[src/rtl/data_path.sv]
// 32-bit datapath slice: 32x32 register file with asynchronous reads feeding an ALU
// whose result and flags are captured on each clock edge in ALU mode.
module data_path #(
  parameter int unsigned WIDTH = 32,
  parameter int unsigned REGS  = 32
) (
  input  logic             clk,
  input  logic             reset,
  input  logic [WIDTH-1:0] irInput,
  input  logic [WIDTH-1:0] dataInput,
  input  logic             registerFileSelect,
  output logic [WIDTH-1:0] regA,
  output logic [WIDTH-1:0] regB,
  output logic [WIDTH-1:0] aluResult,
  output logic             zero,
  output logic             carry,
  output logic             overflow
);

  localparam logic [5:0] OpAdd   = 6'b000000;
  localparam logic [5:0] OpSub   = 6'b000001;
  localparam logic [5:0] OpAnd   = 6'b000010;
  localparam logic [5:0] OpOr    = 6'b000011;
  localparam logic [5:0] OpXor   = 6'b000100;
  localparam logic [5:0] OpNor   = 6'b000101;
  localparam logic [5:0] OpSlt   = 6'b000110;
  localparam logic [5:0] OpSll   = 6'b000111;
  localparam logic [5:0] OpSrl   = 6'b001000;
  localparam logic [5:0] OpSra   = 6'b001001;
  localparam logic [5:0] OpPassA = 6'b001010;
  localparam logic [5:0] OpPassB = 6'b001011;

  logic [WIDTH-1:0] r_regs [REGS];
  logic [WIDTH-1:0] r_result;
  logic             r_zero;
  logic             r_carry;
  logic             r_ovf;

  logic [5:0]       w_op;
  logic [4:0]       w_wa;
  logic [4:0]       w_ra;
  logic [4:0]       w_rb;
  logic [4:0]       w_shamt;
  logic [WIDTH-1:0] w_b_eff;
  logic [WIDTH:0]   w_sum;
  logic [WIDTH-1:0] w_result;
  logic             w_carry;
  logic             w_ovf;
  logic             w_unused_ir;

  assign w_op    = irInput[31:26];
  assign w_wa    = irInput[25:21];
  assign w_ra    = irInput[20:16];
  assign w_rb    = irInput[15:11];
  assign w_shamt = regB[4:0];
  // Low instruction bits carry no meaning here; X on them must not reach any output.
  assign w_unused_ir = ^irInput[10:0];

  assign regA = r_regs[w_ra];
  assign regB = r_regs[w_rb];

  // SUB shares the adder as A + ~B + 1 so carry reads as NOT borrow.
  assign w_b_eff = (w_op == OpSub) ? ~regB : regB;
  assign w_sum   = {1'b0, regA} + {1'b0, w_b_eff} + {{WIDTH{1'b0}}, (w_op == OpSub)};

  always_comb begin
    w_result = '0;
    w_carry  = 1'b0;
    w_ovf    = 1'b0;
    case (w_op)
      OpAdd, OpSub: begin
        w_result = w_sum[WIDTH-1:0];
        w_carry  = w_sum[WIDTH];
        w_ovf    = (regA[WIDTH-1] == w_b_eff[WIDTH-1]) &&
                   (w_sum[WIDTH-1] != regA[WIDTH-1]);
      end
      OpAnd:   w_result = regA & regB;
      OpOr:    w_result = regA | regB;
      OpXor:   w_result = regA ^ regB;
      OpNor:   w_result = ~(regA | regB);
      OpSlt:   w_result = {{(WIDTH-1){1'b0}}, ($signed(regA) < $signed(regB))};
      OpSll:   w_result = regA << w_shamt;
      OpSrl:   w_result = regA >> w_shamt;
      OpSra:   w_result = $signed(regA) >>> w_shamt;
      OpPassA: w_result = regA;
      OpPassB: w_result = regB;
      default: begin
        w_result = '0;
        w_carry  = 1'b0;
        w_ovf    = 1'b0;
      end
    endcase
  end

  always_ff @(posedge clk or posedge reset) begin
    if (reset) begin
      for (int i = 0; i < REGS; i++) begin
        r_regs[i] <= '0;
      end
    end else if (registerFileSelect) begin
      r_regs[w_wa] <= dataInput;
    end
  end

  always_ff @(posedge clk or posedge reset) begin
    if (reset) begin
      r_result <= '0;
      r_zero   <= 1'b1;
      r_carry  <= 1'b0;
      r_ovf    <= 1'b0;
    end else if (!registerFileSelect) begin
      r_result <= w_result;
      r_zero   <= (w_result == '0);
      r_carry  <= w_carry;
      r_ovf    <= w_ovf;
    end
  end

  assign aluResult = r_result;
  assign zero      = r_zero;
  assign carry     = r_carry;
  assign overflow  = r_ovf;

endmodule

[config.mk]
export PLATFORM = asap7
export DESIGN_NAME = data_path
export DESIGN_NICKNAME = d
export VERILOG_FILES = /design/src/rtl/data_path.sv
export SDC_FILE = /design/constraint.sdc
export NUM_CORES = 2
export LEC_CHECK = 0
export CORE_AREA = 2.5 2.5 55.7 55.9
export CORNER = BC
export CTS_BUF_LIST = BUFx2_ASAP7_75t_R
export DETAILED_ROUTE_END_ITERATION = 12
export DIE_AREA = 0 0 58.2 58.4
export DONT_BUFFER_PORTS = 1
export PLACE_DENSITY = 0.67
export REMOVE_ABC_BUFFERS = 1
export SYNTH_ARGS = -nofsm -noshare
export SYNTH_HDL_FRONTEND = slang
export SYNTH_SLANG_ARGS = --single-unit
[constraint.sdc]
# times in ps, capacitances in fF
create_clock -name clk -period 4320 [get_ports clk]
set_input_delay 864 -clock clk [delete_from_list [all_inputs] [get_ports clk]]
set_output_delay 864 -clock clk [all_outputs]
set_load 10 [all_outputs]
==> flow_metrics.env <==
export IMPL_start_kind="input port"
export IMPL_synth_cell_types=50
export IMPL_cts_tree="built"
export IMPL_gp_congestion=0.644
export IMPL_worst_slack_ps=1863
export IMPL_fp_dieW_um=58.2
export IMPL_numCtsBuffers=192
export IMPL_fin_setup_tns_ps=0
export IMPL_final_cell_area_mm2=0.00116
export IMPL_drt_iter0_markers=2957
export IMPL_die_area_mm2=0.00340
export IMPL_overflow=0
export IMPL_worst_pin_slew_ps=427
export IMPL_drtPass1Iterations=8
export IMPL_ant_nets=0
export IMPL_yosysSeqAreaShare_pct=35.6
export IMPL_post_place_ws_ps=2036
export IMPL_vias_per_cell=9.38
export IMPL_avgRoutedWirePerCell_um=3.73
export IMPL_hold_violations=0
export IMPL_wl_mm=37.3
export IMPL_final_max_slew_violation_count=115
export IMPL_ctsHoldBuffers=0
export IMPL_synthCells=8816
export IMPL_drive_above_1_share_pct=34.1
export IMPL_synth_main_ff_cell="DFFASRHQNx1"
export IMPL_die_h_um=58.4
export IMPL_cpMostUsedCell="BUFx24"
export IMPL_violations="slew limit"
export IMPL_crit_arrival_ps=1593
export IMPL_fin_crit_ps=2457
export IMPL_fin_nets=9364
export IMPL_crit_chain="BUFx24, BUFx24, BUFx16f, BUFx24, BUFx24, BUFx16f, INVx2, NAND2x1, OA211x2, OR4x1, AOI221x1, INVx2"
export IMPL_p_per_area_mw_per_mm2=1120
export IMPL_clk_pin_slew_ps=16
export IMPL_h_tree_depth=4
export IMPL_io_buffers=0
export IMPL_fmax_mhz=407
export IMPL_worst_setup_path_type="input port to output pin"
export IMPL_ioPinCount=166
export IMPL_fin_crit_sh_pct=56.9
export IMPL_area_growth_pct=2.94
export IMPL_grt_pass1_vias=78300
export IMPL_post_cts_resized=0
export IMPL_final_cell_mix="NAND2x1, OA21x2, DFFASRHQNx1, TIEHIx1, OA211x2"
export IMPL_reg2regPathDepth=18
export IMPL_num_antenna_cells=0
export IMPL_worstHoldPathCells=1
export IMPL_grt_max_degree=207
export IMPL_synthArstFlopShare_pct=100
export IMPL_numClockSinks=1059
export IMPL_p_leak_uw=0.633
export IMPL_grt_use_total_pct=12.5
export IMPL_syn_area_mm2=0.00113
export IMPL_setup_violations=0
export IMPL_crit_slowest_cell="INVx2"
export IMPL_yosysWarnings=1
export IMPL_initial_utilization_pct=39.9
export IMPL_crit_path_max_fanout=98
export IMPL_synth_avg_cell_area_um2=0.128
export IMPL_cts_setup_buffers=0
export IMPL_grt_pass1_wl_mm=51.8
export IMPL_critPathMaxStageDelay_ps=98
export IMPL_maxCapViolations=0
export IMPL_cts_root_buffer="BUFx2"
export IMPL_hp_class="flip-flop to flip-flop"
export IMPL_postPlaceCellArea_mm2=0.00114
export IMPL_cts_buffer_depth=4
export IMPL_num_rows=197
export IMPL_ir_drop_mv=0.310
export IMPL_end_kind="output pin"
export IMPL_skew_ps=14.1
export IMPL_vias=93800
export IMPL_layout_commonest_cell="NAND2x1"
export IMPL_drc=0
export IMPL_ys_seq_elements=1059
export IMPL_clkLatencyLatePin_ps=121
export IMPL_slew_headroom_pct=-33.5
export IMPL_core_mm2=0.00283
export IMPL_rsz0062_at_grt="no"
export IMPL_worstPathRequired_ps=3456
export IMPL_status="finished with violations"
export IMPL_dp_final_hpwl_mm=22.2
[through the flow]
step | power [uW] | hold WS (ps) | utilization [%] | std cells
2_1_floorplan | 1020 | 37.0 | - | 8967
3_3_place_gp | 1060 | 38.6 | 40.2 | 9686
3_5_place_dp | 1060 | 39.1 | 40.2 | 9686
4_1_cts | 1290 | 39.1 | 40.9 | 9993
5_1_grt | 1330 | 40.0 | 41.1 | 10000
6_report | 1300 | 38.7 | 41.1 | 10000
[final timing paths]
kind | start | end | slack [ps]
max in group asynchronous | reset | r_regs[219] | 3115
max reg2reg | r_regs[34] | zero | 3645
min in group asynchronous | reset | aluResult[3] | 749
max | irInput[17] | regA[4] | 1863
min | aluResult[28] | aluResult[28] | 39
min reg2reg | aluResult[28] | aluResult[28] | 39
[routing by layer]
| layer | global-route usage (%) | vias to the layer above | routed length [um] |
|---|---|---|---|
| M7 | 0.0890 | - | 34 |
| M6 | 0.0232 | 12 | 25 |
| M5 | 3.75 | 33 | 1770 |
| M4 | 4.45 | 1147 | 6400 |
| M3 | 25.5 | 9541 | 18000 |
| M2 | 27.0 | 52400 | 11100 |
| M1 | - | 30700 | - |
[cell type report]
class,count,area (um^2)
sequential,1059,401
clock buffer,283,20.6
fill,13700,1670
clock inverter,24,1.49
tap,593,17.3
timing repair buffer,135,18.7
tie,1059,46.3
inverter,677,30.1
multi-input combinational,6172,624
[synth_stat cells (3+ instances only)]
cell type    number  area share, %
NOR3x1           11           0.16
AO222x2           6          0.093
XNOR2x2          81            1.2
XOR2x2           15           0.21
BUFx12f           5           0.12
INVx2            18          0.093
OA21x2         1153             10
INVx1           654            2.5
OA22x2            6          0.078
NOR2x1          106           0.82
OAI21x1          49           0.51
BUFx6f           34           0.44
NOR2x2            3          0.039
AOI221x1         27           0.49
NAND3x1           9           0.13
XNOR2x1          10           0.16
AND2x2          201            1.6
MAJx2            38           0.44
OR4x1           121            1.1
NAND2x1        1680             13
BUFx4f           37           0.38
OA31x2            5          0.097
AO33x2           80            1.0
AO32x1           42           0.43
INVx3             5          0.032
AO31x2            8           0.17
AOI211x1         17           0.26
AO21x1          708            5.5
OA33x2            5          0.065
AOI21x1          53           0.55
AND3x1           77           0.60
AND4x1           30           0.27
BUFx3            96           0.75
AO221x1          63           0.81
OR2x2            56           0.43
OA211x2        1046             11
AO22x1            7          0.081
AND5x1            5          0.052
DFFASRHQNx1    1059             36
BUFx2           734            4.7
OR5x1             4          0.041
OR3x1           428            3.3
AOI22x1          15           0.19
AO211x2           3          0.062
[where the power goes]
group | leakage, uW | internal (uW) | switching, uW | total, uW
logic | 0.491 | 288 | 276 | 565
clock network | 0.0132 | 86.9 | 142 | 229
registers | 0.129 | 441 | 62.5 | 504
[cell families after synthesis]
kind of cell               after synthesis  synth area share [%]
DFF                                   1059                  35.6
buffers and inverters                 1584                  9.10
other                                    1               0.00388
and+or+nand+nor                       2732                  21.6
AOI/OAI and AO/OA                     3295                  31.7
adders and majority gates               39                 0.460
xor gates and xnor gates               106                  1.52
[critical path, delay by kind of cell]
kind	cells	cell delay, ps
compound gates	2	76
simple gates	2	41
buf+inv	8	362
[state kept, by name, summed over array words and instances (netlist names)]
| name | count |
|---|---|
| carry | 1 |
| overflow | 1 |
| zero | 1 |
| r_regs | 1024 |
| aluResult | 32 |
Note: power is estimated with default switching activity, not from simulation.
